<file path="src/rtl/sr_flag_pkg.sv">
// Shared definitions for the set/reset flag bank: both-asserted policy
// encodings and the per-channel next-state resolver.
package sr_flag_pkg;

    localparam logic [1:0] MODE_RST_DOM = 2'd0;
    localparam logic [1:0] MODE_SET_DOM = 2'd1;
    localparam logic [1:0] MODE_TOGGLE  = 2'd2;
    localparam logic [1:0] MODE_HOLD    = 2'd3;

    // Next flag value from effective set/reset requests and current state.
    function automatic logic resolve(input logic [1:0] mode,
                                     input logic       s,
                                     input logic       r,
                                     input logic       q);
        logic nq;
        nq = q;
        case ({s, r})
            2'b10:   nq = 1'b1;
            2'b01:   nq = 1'b0;
            2'b11: begin
                case (mode)
                    MODE_RST_DOM: nq = 1'b0;
                    MODE_SET_DOM: nq = 1'b1;
                    MODE_TOGGLE:  nq = ~q;
                    default:      nq = q;
                endcase
            end
            default: nq = q;
        endcase
        return nq;
    endfunction

endpackage

</file>
<file path="src/rtl/sr_flag_cell.sv">
// One flag channel: optional synchroniser, optional rising-edge qualifier,
// policy resolution and registered q/qbar/chg. The conflict event is left
// unregistered so the bank can fold it into its sticky status the same cycle.
module sr_flag_cell
    import sr_flag_pkg::*;
#(
    parameter int MODE        = 0,
    parameter int SYNC_STAGES = 0,
    parameter int EDGE        = 0
) (
    input  logic clk,
    input  logic rst_n,
    input  logic set_i,
    input  logic reset_i,
    output logic q_o,
    output logic qbar_o,
    output logic chg_o,
    output logic conflict_o
);

    localparam logic [1:0] MODE_SEL = 2'(MODE);

    logic s_sync, r_sync;
    logic s_e, r_e;
    logic q_d, q_q, chg_q;

    generate
        if (SYNC_STAGES == 0) begin : g_nosync
            assign s_sync = set_i;
            assign r_sync = reset_i;
        end else begin : g_sync
            logic [SYNC_STAGES-1:0] s_sync_q, r_sync_q;
            // Shift raw requests through the synchroniser chain.
            always_ff @(posedge clk or negedge rst_n) begin
                if (!rst_n) begin
                    s_sync_q <= '0;
                    r_sync_q <= '0;
                end else begin
                    s_sync_q[0] <= set_i;
                    r_sync_q[0] <= reset_i;
                    for (int k = 1; k < SYNC_STAGES; k++) begin
                        s_sync_q[k] <= s_sync_q[k-1];
                        r_sync_q[k] <= r_sync_q[k-1];
                    end
                end
            end
            assign s_sync = s_sync_q[SYNC_STAGES-1];
            assign r_sync = r_sync_q[SYNC_STAGES-1];
        end

        if (EDGE != 0) begin : g_edge
            logic s_prev_q, r_prev_q;
            // Remember last synchronised level; prev starts at 0 so a request
            // held across reset release counts as a rising edge.
            always_ff @(posedge clk or negedge rst_n) begin
                if (!rst_n) begin
                    s_prev_q <= 1'b0;
                    r_prev_q <= 1'b0;
                end else begin
                    s_prev_q <= s_sync;
                    r_prev_q <= r_sync;
                end
            end
            assign s_e = s_sync & ~s_prev_q;
            assign r_e = r_sync & ~r_prev_q;
        end else begin : g_level
            assign s_e = s_sync;
            assign r_e = r_sync;
        end
    endgenerate

    assign q_d = resolve(MODE_SEL, s_e, r_e, q_q);

    // Flag state and its change pulse, both aligned to the same edge.
    always_ff @(posedge clk or negedge rst_n) begin
        if (!rst_n) begin
            q_q   <= 1'b0;
            chg_q <= 1'b0;
        end else begin
            q_q   <= q_d;
            chg_q <= q_d ^ q_q;
        end
    end

    assign q_o        = q_q;
    assign qbar_o     = ~q_q;
    assign chg_o      = chg_q;
    assign conflict_o = s_e & r_e;

endmodule

</file>
<file path="src/rtl/sr_flag_bank.sv">
// Bank of CH clocked set/reset flags with sticky per-channel conflict status
// and a saturating count of cycles in which any channel conflicted.
module sr_flag_bank
    import sr_flag_pkg::*;
#(
    parameter int CH          = 8,
    parameter int MODE        = 0,
    parameter int SYNC_STAGES = 0,
    parameter int EDGE        = 0,
    parameter int CNT_W       = 8
) (
    input  logic             clk,
    input  logic             rst_n,
    input  logic [CH-1:0]    set,
    input  logic [CH-1:0]    reset,
    input  logic             clr,
    output logic [CH-1:0]    q,
    output logic [CH-1:0]    qbar,
    output logic [CH-1:0]    chg,
    output logic [CH-1:0]    conflict,
    output logic [CNT_W-1:0] conflict_cnt
);

    localparam logic [CNT_W-1:0] CNT_MAX = {CNT_W{1'b1}};

    logic [CH-1:0]    ev;
    logic [CH-1:0]    conflict_d, conflict_q;
    logic [CNT_W-1:0] cnt_d, cnt_q;
    logic             any_ev;

    generate
        for (genvar i = 0; i < CH; i++) begin : g_cell
            sr_flag_cell #(
                .MODE        (MODE),
                .SYNC_STAGES (SYNC_STAGES),
                .EDGE        (EDGE)
            ) u_cell (
                .clk        (clk),
                .rst_n      (rst_n),
                .set_i      (set[i]),
                .reset_i    (reset[i]),
                .q_o        (q[i]),
                .qbar_o     (qbar[i]),
                .chg_o      (chg[i]),
                .conflict_o (ev[i])
            );
        end
    endgenerate

    assign any_ev = |ev;

    // Sticky status and saturating count; a conflict coinciding with clr survives.
    always_comb begin
        conflict_d = conflict_q | ev;
        cnt_d      = cnt_q;
        if (clr) begin
            conflict_d = ev;
            cnt_d      = any_ev ? CNT_W'(1) : '0;
        end else if (any_ev && (cnt_q != CNT_MAX)) begin
            cnt_d = cnt_q + CNT_W'(1);
        end
    end

    // Conflict status registers.
    always_ff @(posedge clk or negedge rst_n) begin
        if (!rst_n) begin
            conflict_q <= '0;
            cnt_q      <= '0;
        end else begin
            conflict_q <= conflict_d;
            cnt_q      <= cnt_d;
        end
    end

    assign conflict     = conflict_q;
    assign conflict_cnt = cnt_q;

endmodule

</file>
<file path="config.mk">
export PLATFORM = ihp-sg13g2
export DESIGN_NAME = sr_flag_bank
export DESIGN_NICKNAME = d
export VERILOG_FILES = /design/src/rtl/sr_flag_pkg.sv /design/src/rtl/sr_flag_cell.sv /design/src/rtl/sr_flag_bank.sv
export SDC_FILE = /design/constraint.sdc
export NUM_CORES = 1
export LEC_CHECK = 0
export BUFFER_PORTS_ARGS = -buffer_cell sg13g2_buf_2
export CAP_MARGIN = 0
export CORE_ASPECT_RATIO = 0.75
export CORE_MARGIN = 17
export CORE_UTILIZATION = 49
export DETAILED_ROUTE_END_ITERATION = 10
export HOLD_SLACK_MARGIN = 0.08
export PLACE_DENSITY = 0.87
export SYNTH_ARGS = -nofsm -noshare
export SYNTH_HDL_FRONTEND = slang
export SYNTH_HIERARCHICAL = 1
export SYNTH_SLANG_ARGS = --single-unit
</file>
<file path="constraint.sdc">
create_clock -name clk -period 1.05 [get_ports clk]
set_input_delay 0.1575 -clock clk [delete_from_list [all_inputs] [get_ports clk]]
set_output_delay 0.1575 -clock clk [all_outputs]
set_load 0.02 [all_outputs]
</file>
---- Word level (Yosys, flattened, before mapping) ----
Index checks and enable logic that the tools add are counted.
storage, ports and cells
  register bits after elaboration ......... 32
  input port bits ......................... 19
  output and inout bits ................... 40
cells by class
  $add $sub $neg .......................... 1
  eq/ne operators ......................... 25
  multiplexer cells ....................... 12
  bitwise operators ....................... 25
  reductions and logical operators ........ 11
operators by type and width
  kind                                                 count
  equality test 2 bit, second input constant           16
  2-to-1 mux 8 bit                                     3
  equality test 2 x 1 -> 1 bit, second input constant  8
  one-hot mux 1 bit (2 select lines)                   8
  OR reduction 2 bit                                   8
  adder 8 x 1 -> 8 bit, second input constant          1
  AND 1 bit                                            8
  != test 8 bit, second input constant                 1
  NOT 1 bit                                            8
  OR 8 bit                                             1
  OR reduction 8 bit                                   1
  bitwise XOR 1 bit                                    8
  nonzero test 2 bit                                   1
  logical AND 1 bit                                    1
  2-to-1 mux 1 bit                                     1

---- Logic depth before layout (Yosys ltp) ----
Gate-level depths: netlist of run 1.
  word-level depth ........................ 5
  depth in mapped cells ................... 5

---- Cells and area by module ----
The synthesis of run 1 kept the hierarchy.
by module, submodules not included
  module        times used  cells an instance  area an instance (um^2)  seq. area each (um^2)
  sr_flag_bank  1           63                 1302.7                   783.8
  sr_flag_cell  8           9                  152.4                    98.0

---- Worst setup path after synthesis of run 1 ----
Ideal clock, no wire load.
  path kind ............................... register to register
  start point ............................. reg cnt_q[0], in the netlist conflict_cnt[0]
  end point ............................... reg cnt_q[3], in the netlist conflict_cnt[3]
  arrival ................................. 0.843 ns
  required time ........................... 0.928 ns
  slack ................................... 0.085 ns
  cell stages (with the launch flop) ...... 5
  period minus slack after synthesis ...... 0.965 ns
  path through ............................ dfrbpq_1 > and4_2 > a22oi_1 > nand4_1 > mux2_1
between the ends
  longest elaborated chain between the ends .. 3
ends and longest elaborated chain
  item                                                           RTL line                                source
  start, declared                                                sr_flag_bank.sv:28                      logic [CNT_W-1:0] cnt_d, cnt_q;
  start signal, assigned                                         sr_flag_bank.sv:71                      cnt_q <= cnt_d;
  adder 8 x 1 -> 8 bit / != test 8 bit (equally long branches)   sr_flag_bank.sv:60, sr_flag_bank.sv:59
  2-to-1 mux 8 bit / logical AND 1 bit (equally long branches)   sr_flag_bank.sv:59                      end else if (any_ev && (cnt_q != CNT_MAX)) begin
  2-to-1 mux 8 bit / nonzero test 2 bit (equally long branches)  --
Parallel ways exist; a longest one is shown, timed or not. The select of a mux whose other input is x is not followed.
A chain may end at the register's enable or synchronous reset.

---- Worst setup path in the final report of run 1 ----
  start point ............................. reg cnt_q[3], in the netlist conflict_cnt[3]
  end point ............................... reg cnt_q[3], in the netlist conflict_cnt[3]
Same word-level chain as after synthesis.

==> results of run 1 <==
-- area by class of cell --
class / instances / area (µm²)
multi-input cells: 85 / 855
fillers: 206 / 1230
flip-flops and latches: 32 / 1570
clock buffers: 9 / 131
repair buffers: 96 / 804
inverters: 17 / 92.5
-- per-layer routing --
metal	vias up	wire length (µm)
Metal1	690	-
Metal2	592	3130
Metal3	31	2650
Metal4	0	194
Metal5	-	0
-- flip-flops by register name, summed over array words and instances (netlist names) --
register,count
g_cell.u_cell/chg_o,8
conflict_cnt,8
conflict,8
g_cell.u_cell/q_o,8
-- synth_stat cells --
cell       n
dfrbpq_1  32
inv_1     17
a21oi_1   10
nand2_1   10
a21o_1     8
and2_1     8
nand2b_1   8
nor2_1     8
o21ai_1    8
nor2b_1    7
mux2_1     6
nand4_1    4
and4_2     2
nand3_1    2
nor4_1     2
a22oi_1    1
and4_1     1
buf_1      1
-- worst paths after layout --
check	end	cells after the start	start	slack [ns]
hold / removal	g_cell[0].u_cell/q_o	3	reset[0]	0.15
setup reg to reg	conflict_cnt[3]	4	conflict_cnt[3]	0.06
setup / recovery	conflict_cnt[3]	4	conflict_cnt[3]	0.06
min in group asynchronous	conflict_cnt[0]	1	rst_n	0.18
max in group asynchronous	conflict[0]	2	rst_n	0.57
hold reg to reg	conflict_cnt[7]	2	conflict_cnt[7]	0.31
-- critical path, cell delays in order, from the launching register on --
cell and delay, ns:
dfrbpq_1 0.21, and4_2 0.12, a22oi_1 0.19, nand4_1 0.18, mux2_1 0.17
-- metrics by stage --
stage          setup TNS (ns)  worst slack [ns]  area, µm²  util [%]
5_1_grt               -0.0151           -0.0129       3450      73.7
3_5_place_dp           -0.585            -0.129       3310      70.7
4_1_cts                     0            0.0314       3440      73.5
6_report                    0            0.0596       3450      73.7
3_3_place_gp           -0.357           -0.0874       3310      70.7
2_1_floorplan               0            0.0853       2520         -
-- cell families after synthesis --
kind of cell    Yosys count
simple gates             52
compound gates           27
buf+inv                  18
mux                       6
flops                    32
-- what timing repair did --
item / CTS / global route
setup buffers: 0 / 1
gates resized for setup: 0 / 1
endpoints found under the setup margin: 0 / 3
-- power groups by stage --
| stage | registers [mW] | logic, mW | clock network [mW] |
|---|---|---|---|
| 2_1_floorplan | 1.84 | 0.100 | 0 |
| 3_3_place_gp | 1.78 | 0.339 | 0 |
| 3_5_place_dp | 1.79 | 0.358 | 0 |
| 4_1_cts | 1.77 | 0.358 | 0.592 |
| 5_1_grt | 1.78 | 0.386 | 0.644 |
| 6_report | 1.77 | 0.356 | 0.577 |
==> results.yml, run 1 <==
outcome:
  status: "finished, final reports clean"
grt:
  gr-total-overflow: 0
  gr-usage-metal2_pct: 19.6
  grt_use_metal3_pct: 11.6
  grt_pass1_wl_um: 9040
  grt_max_degree: 9
  grt_usage_pct: 7.53
  grt.busiest_layer: "Metal2"
  grt_pass1_vias: 1311
  antenna_found_initial: 0
  grt_util_metal4_pct: 0
logic_synthesis:
  synth_warnings: 11
  yosysTopAreaCell: "dfrbpq_1"
  synthTopCellsByArea: "dfrbpq_1, mux2_1, a21o_1, inv_1, a21oi_1"
  synth_comb_area_leader: "simple AND/OR/NAND/NOR gates"
  netlist.area_leader.share_pct: 62.2
  synthMuxAreaShare_pct: 4.32
  synth_cell_type_count: 18
  synthSimpleGateAreaFrac_pct: 18.6
  avgSynthCellArea_um2: 18.7
  synth_xor_area_share_pct: 0
  syn_nets: 154
  syn-cell-area_um2: 2520
  synth-compound-area-share_pct: 10.9
  ys_seq_elements: 32
  ys_seq_area_share_pct: 62.2
  syn_inst: 135
pwr:
  swShare_pct: 18.5
  ir_drop_mv: 6.93
  p_clk_share_pct: 21.3
  power_mw: 2.71
  power_leakage_nw: 101
  pwr-share-comb_pct: 13.1
  switchingPower_mw: 0.499
  power_density_nw_per_um2: 784
  p_int_mw: 2.21
  p_seq_share_pct: 65.5
clock_tree:
  h-tree-depth: 3
  cts_buffers: 9
  cts_sinks: 32
  ctsHoldBuffers: 0
  cts_root_buffer: "buf_4"
  cts_tree: "built"
  clk_latency_ns: 0.21
  cts_buffer_depth: 2
  clkTransAtPathRegs_ns: 0.04
routing:
  wire_per_inst_um: 25.0
  vias: 1313
  drt_iter0_drc: 92
  dr.pass1.iters: 4
  route.detailed.drc: 0
  postRouteAntennaNets: 0
  vias_per_cell: 5.49
  routed_wirelength_um: 5970
floorplanning:
  fp.dieW_um: 117
  core_area_um2: 4680
  num_rows: 15
  ios: 59
  dieArea_um2: 11200
  initial_utilization_pct: 53.9
  die_y_um: 96.1
  nWellTaps: 0
timing:
  drv_fanout: 0
  worstMarginPinSlew_ns: 0.223
  max_freq_ghz: 1.01
  slew_headroom_pct: 91.1
  setup_violations: 0
  timing.hold.ws_ns: 0.150
  min_period_ns: 0.990
  slew_violations: 0
  hold_viol_final: 0
  clock_skew_ns: 0.00283
  finalCritPeriodShare_pct: 94.3
placed_design:
  dp_cells: 229
  place_congestion: 0.524
  dp_hpwl_um: 5000
  port_buffers: 58
setup_path:
  critPathCaptureType: "flop"
  cp_max_fo: 5
  critPathLaunchType: "flop"
  critPathKind: "flop to flop"
  arrival_ns: 1.09
  required_ns: 1.15
worst_hold_path:
  hold_path_class: "input port to flop"
cells_and_area:
  area_delta_synth_final_pct: 36.8
  instances_no_fill: 239
  final_cell_mix: "buf_2, buf_1, dfrbpq_1, inv_1"
  nNetsFinal: 260
  final_common_cell: "buf_2"
  drive_gt1_share_pct: 29.7
  diodes: 0
flow_run:
  maxCapViolCount: 0
Power figures use the tool's default switching activity.
==> inputs of run 2 (changes only) <==
--- a/config.mk
+++ b/config.mk
@@ -13,6 +13,7 @@
 export DETAILED_ROUTE_END_ITERATION = 10
 export HOLD_SLACK_MARGIN = 0.08
 export PLACE_DENSITY = 0.87
+export REMOVE_ABC_BUFFERS = 1
 export SYNTH_ARGS = -nofsm -noshare
 export SYNTH_HDL_FRONTEND = slang
 export SYNTH_HIERARCHICAL = 1
==> results.yml, run 2 (synthesis results as in run 1) <==
outcome:
  status: "finished, final reports clean"
routing:
  route.detailed.drc: 0
  drt_iter0_drc: 93
  vias: 1241
  dr.pass1.iters: 4
  routed_wirelength_um: 5260
  wire_per_inst_um: 23.5
  vias_per_cell: 5.54
  postRouteAntennaNets: 0
floorplanning:
  die_y_um: 96.1
  num_rows: 15
  fp.dieW_um: 117
  initial_utilization_pct: 53.9
  ios: 59
  nWellTaps: 0
  core_area_um2: 4680
  dieArea_um2: 11200
grt:
  gr-total-overflow: 0
  grt_usage_pct: 6.61
  grt_pass1_vias: 1225
  grt_max_degree: 9
  grt_pass1_wl_um: 8060
  antenna_found_initial: 0
clock_tree:
  cts_root_buffer: "buf_4"
  clkTransAtPathRegs_ns: 0.04
  cts_buffers: 9
  cts_sinks: 32
  h-tree-depth: 3
  cts_tree: "built"
  cts_buffer_depth: 2
  clk_latency_ns: 0.21
timing:
  worstMarginPinSlew_ns: 0.242
  timing.hold.ws_ns: 0.123
  worst_slack_ns: 0.0434
  hold_viol_final: 0
  slew_violations: 0
  min_period_ns: 1.01
  finalCritPeriodShare_pct: 95.9
  drv_fanout: 0
  slew_headroom_pct: 90.4
  tns_ns: 0
  clock_skew_ns: 0.000978
  setup_violations: 0
  max_freq_ghz: 0.993
pwr:
  power_density_nw_per_um2: 792
  power_mw: 2.68
  power_leakage_nw: 104
  ir_drop_mv: 4.67
setup_path:
  critPathKind: "flop to flop"
  ff2ff_setup_slack_ns: 0.04
  cp.depth: 4
  rr_worst_depth: 4
  arrival_ns: 1.10
  reg2reg_from: "conflict_cnt[0]"
  cp_max_fo: 6
  crit_start: "conflict_cnt[0]"
  crit_slowest_cell: "and4_2"
  endpoint: "conflict_cnt[3]"
  path_cells: "and4_2 > a22oi_1 > nand4_1 > mux2_1"
  worst-path-buf-inv: 0
  crit_path_max_incr_delay_ns: 0.24
  critPathLaunchType: "flop"
  timing.rr.end: "conflict_cnt[3]"
  required_ns: 1.15
  critPathTopFamily: "simple AND/OR/NAND/NOR gates"
  critPathCaptureType: "flop"
cells_and_area:
  final_core_util_pct: 72.3
  multiInputGateArea_um2: 855
  diodes: 0
  final_common_cell: "buf_2"
  drive_gt1_share_pct: 30.8
  fill_cells: 217
  final_cell_mix: "buf_2, dfrbpq_1, buf_1, inv_1"
  area_delta_synth_final_pct: 34.2
  nNetsFinal: 245
  regArea_um2: 1570
placed_design:
  port_buffers: 58
  dp_hpwl_um: 4220
  dp_slack_ns: -0.145
  place_congestion: 0.524
flow_run:
  maxCapViolCount: 0
worst_hold_path:
  min_path_cells: 3
  hold_path_class: "input port to flop"
## run 2: changes by cell type in the layout (fill, tap and decap cells not counted)
cell | before | now
dfrbpq_1 | 31 | 32
buf_1 | 37 | 18
dfrbpq_2 | 1 | 0
dlygate4sd3_1 | 0 | 5
buf_2 | 59 | 58
## run 2: metal layers
layer	vias to the layer above	global-route usage, %	wire (µm)
Metal1	656	-	-
Metal2	558	18.2	2970
Metal3	23	9.46	2170
Metal4	4	0	99
Metal5	-	0	13
## run 2: layout make-up
type	count	area share (%)
Sequential cell	32	46.3
Multi-Input combinational cell	85	25.3
Timing Repair Buffer	81	21.8
Clock buffer	9	3.86
Inverter	17	2.73
## run 2: worst min-delay path: stages
cell and delay (ns):
buf_2 0.07, inv_1 0.03, a21oi_1 0.05
## run 2: how the worst min path moves through the flow
stage,startpoint,to,slack [ns]
detailed placement,reset[0],g_cell[0].u_cell/q_o,0.30
floorplan,reset[0],g_cell[0].u_cell/q_o,0.21
global route,reset[0],g_cell[0].u_cell/chg_o,0.12
CTS,reset[1],g_cell[1].u_cell/chg_o,0.11
global placement,reset[2],g_cell[2].u_cell/q_o,0.29
finish,set[3],g_cell[3].u_cell/q_o,0.12
## run 2: repair_timing
item / CTS / global route
hold buffers: 5 / 0
hold endpoints to repair: 5 / 0
setup buffers: 0 / 1
endpoints found under the setup margin: 0 / 2
resized for setup: 0 / 0
## run 2: power by group
| part | switching, mW | internal (mW) | total (mW) |
|---|---|---|---|
| sequential | 0.0353 | 1.74 | 1.78 |
| clock | 0.260 | 0.312 | 0.572 |
| combinational | 0.183 | 0.148 | 0.331 |
## run 2: through the flow
step | instance area (µm²) | cells
3_3_place_gp | 3160 | 209
5_1_grt | 3380 | 224
3_5_place_dp | 3160 | 209
4_1_cts | 3380 | 223
2_1_floorplan | 2510 | 134
6_report | 3380 | 224
==> inputs of run 3 (changes only) <==
--- a/config.mk
+++ b/config.mk
@@ -9,12 +9,11 @@
 export CAP_MARGIN = 0
 export CORE_ASPECT_RATIO = 0.75
 export CORE_MARGIN = 17
-export CORE_UTILIZATION = 49
+export CORE_UTILIZATION = 50
 export DETAILED_ROUTE_END_ITERATION = 10
 export HOLD_SLACK_MARGIN = 0.08
 export PLACE_DENSITY = 0.87
 export REMOVE_ABC_BUFFERS = 1
 export SYNTH_ARGS = -nofsm -noshare
 export SYNTH_HDL_FRONTEND = slang
-export SYNTH_HIERARCHICAL = 1
 export SYNTH_SLANG_ARGS = --single-unit
==> results.yml, run 3 <==
clock_tree:
  clkTransAtPathRegs_ns: 0.04
  cts_buffer_depth: 2
  cts_tree: "built"
  clk_latency_ns: 0.22
  h-tree-depth: 3
  cts_buffers: 9
  cts_sinks: 32
  cts_root_buffer: "buf_4"
timing:
  clock_skew_ns: 0.00401
  rsz0062_at_grt: "no"
  worstMarginPinSlew_ns: 0.165
  worst_slack_ns: 0.0623
  max_freq_ghz: 1.01
  timing.hold.ws_ns: 0.117
  finalCritPeriodShare_pct: 94.1
  min_period_ns: 0.988
  tns_ns: 0
  drv_fanout: 0
  slew_headroom_pct: 93.4
  hold_viol_final: 0
  slew_violations: 0
  setup_violations: 0
placed_design:
  dp_hpwl_um: 4270
  dp_cells: 210
  place_area_um2: 3140
  port_buffers: 58
  place_congestion: 0.512
  dp_slack_ns: 0.0547
worst_hold_path:
  hold_path_class: "input port to flop"
setup_path:
  crit_path_max_incr_delay_ns: 0.26
  critPathKind: "flop to flop"
  endpoint: "conflict_cnt[1]"
  path_cells: "nand4_1 > buf_2 > o21ai_1 > or3_1 > a21oi_1"
  cp_max_fo: 6
  arrival_ns: 1.08
  timing.rr.end: "conflict_cnt[1]"
  crit_start: "conflict_cnt[1]"
  critPathCaptureType: "flop"
  ff2ff_setup_slack_ns: 0.06
  rr_worst_depth: 5
  critPathLaunchType: "flop"
  reg2reg_from: "conflict_cnt[1]"
  required_ns: 1.15
  crit_slowest_cell: "dfrbpq_1"
pwr:
  p_seq_share_pct: 66.2
  power_mw: 2.68
  ir_drop_mv: 7.14
  swShare_pct: 18.3
  power_density_nw_per_um2: 781
  p_int_mw: 2.19
  power_leakage_nw: 132
  switchingPower_mw: 0.490
  pwr-share-comb_pct: 12.3
  p_clk_share_pct: 21.5
floorplanning:
  dieArea_um2: 11700
  initial_utilization_pct: 53.0
  ios: 59
  fp.dieW_um: 119
  core_area_um2: 5140
  nWellTaps: 0
  num_rows: 16
  die_y_um: 97.9
cells_and_area:
  drive_gt1_share_pct: 32.3
  diodes: 0
  final_area_um2: 3430
  final_common_cell: "buf_2"
  nNetsFinal: 250
  area_delta_synth_final_pct: 25.8
  final_core_util_pct: 66.7
  instances_no_fill: 229
  final_cell_mix: "buf_2, dfrbpq_1, inv_1, o21ai_1, buf_1"
grt:
  grt_pass1_wl_um: 8370
  grt_usage_pct: 6.81
  gr-total-overflow: 0
  antenna_found_initial: 0
  grt_max_degree: 9
  grt_pass1_vias: 1272
flow_run:
  maxCapViolCount: 0
routing:
  route.detailed.drc: 0
  routed_wirelength_um: 5480
  vias: 1270
  vias_per_cell: 5.55
  postRouteAntennaNets: 0
  dr.pass1.iters: 4
  wire_per_inst_um: 23.9
  drt_iter0_drc: 139
logic_synthesis:
  netlist.area_leader.share_pct: 57.5
  synth_cell_type_count: 21
  ys_seq_area_share_pct: 57.5
  synth.most_common_cell: "dfrbpq_1"
  avgSynthCellArea_um2: 16.5
  syn_inst: 165
  synth_warnings: 1
  ys_seq_elements: 32
  synthTopCellsByArea: "dfrbpq_1, buf_1, o21ai_1, inv_1, a21oi_1"
  syn-cell-area_um2: 2730
  yosysTopAreaCell: "dfrbpq_1"
  synthTopCellsByCount: "dfrbpq_1, buf_1, inv_1"
  ys_dominant_reg_cell: "dfrbpq_1"
outcome:
  status: "finished, final reports clean"
run 3: cells by family (layout without fill, tap and decap cells):
family / after synthesis / count (layout) / share of synthesized area (%)
flops: 32 / 32 / 57.5
compound gates: 36 / 36 / 12.4
simple gates: 40 / 40 / 14.4
mux: 4 / 4 / 2.66
buf+inv: 53 / 117 / 13.0
run 3: final cells by class:
type | instances | area [µm²]
Clock buffer | 9 | 131
Timing Repair Buffer | 82 | 784
Fill cell | 237 | 1710
Multi-Input combinational cell | 80 | 804
Sequential cell | 32 | 1570
Inverter | 26 | 142
run 3: timing repair:
item | in CTS | in global routing
setup buffers | 0 | 2
gates resized for setup | 0 | 1
endpoints found under the hold margin | 8 | 0
endpoints found under the setup margin | 0 | 4
hold buffers | 8 | 0
run 3: worst min-delay path by stage:
stage	cells past startpoint	to	slack, ns	start
6_report	2	conflict_cnt[5]	0.12	clr
5_1_grt	3	g_cell[2].u_cell.chg_o	0.11	set[2]
4_1_cts	3	g_cell[0].u_cell.chg_o	0.11	set[0]
3_5_place_dp	2	conflict[7]	0.28	conflict[7]
3_3_place_gp	2	conflict[1]	0.28	conflict[1]
2_1_floorplan	1	conflict_cnt[1]	0.21	clr
run 3: worst max-delay path: cells and delay by family (launching register included):
family,cells,cell delay (ns)
flops,1,0.26
simple gates,2,0.27
buf+inv,1,0.12
compound gates,2,0.23
run 3: power groups by stage:
stage	combinational (mW)	clock, mW	sequential (mW)
after floorplan	0.0962	0	1.83
after global placement	0.305	0	1.79
after detailed placement	0.313	0	1.79
after CTS	0.332	0.581	1.77
after global routing	0.361	0.632	1.78
final	0.329	0.576	1.77
run 3: routing by layer:
layer   wire [µm]  vias up  global-route usage (%)
Metal1          -      681                       -
Metal2       2880      556                    17.3
Metal3       2390       33                    10.7
Metal4        213        0                   0.124
Metal5          0        -                       0
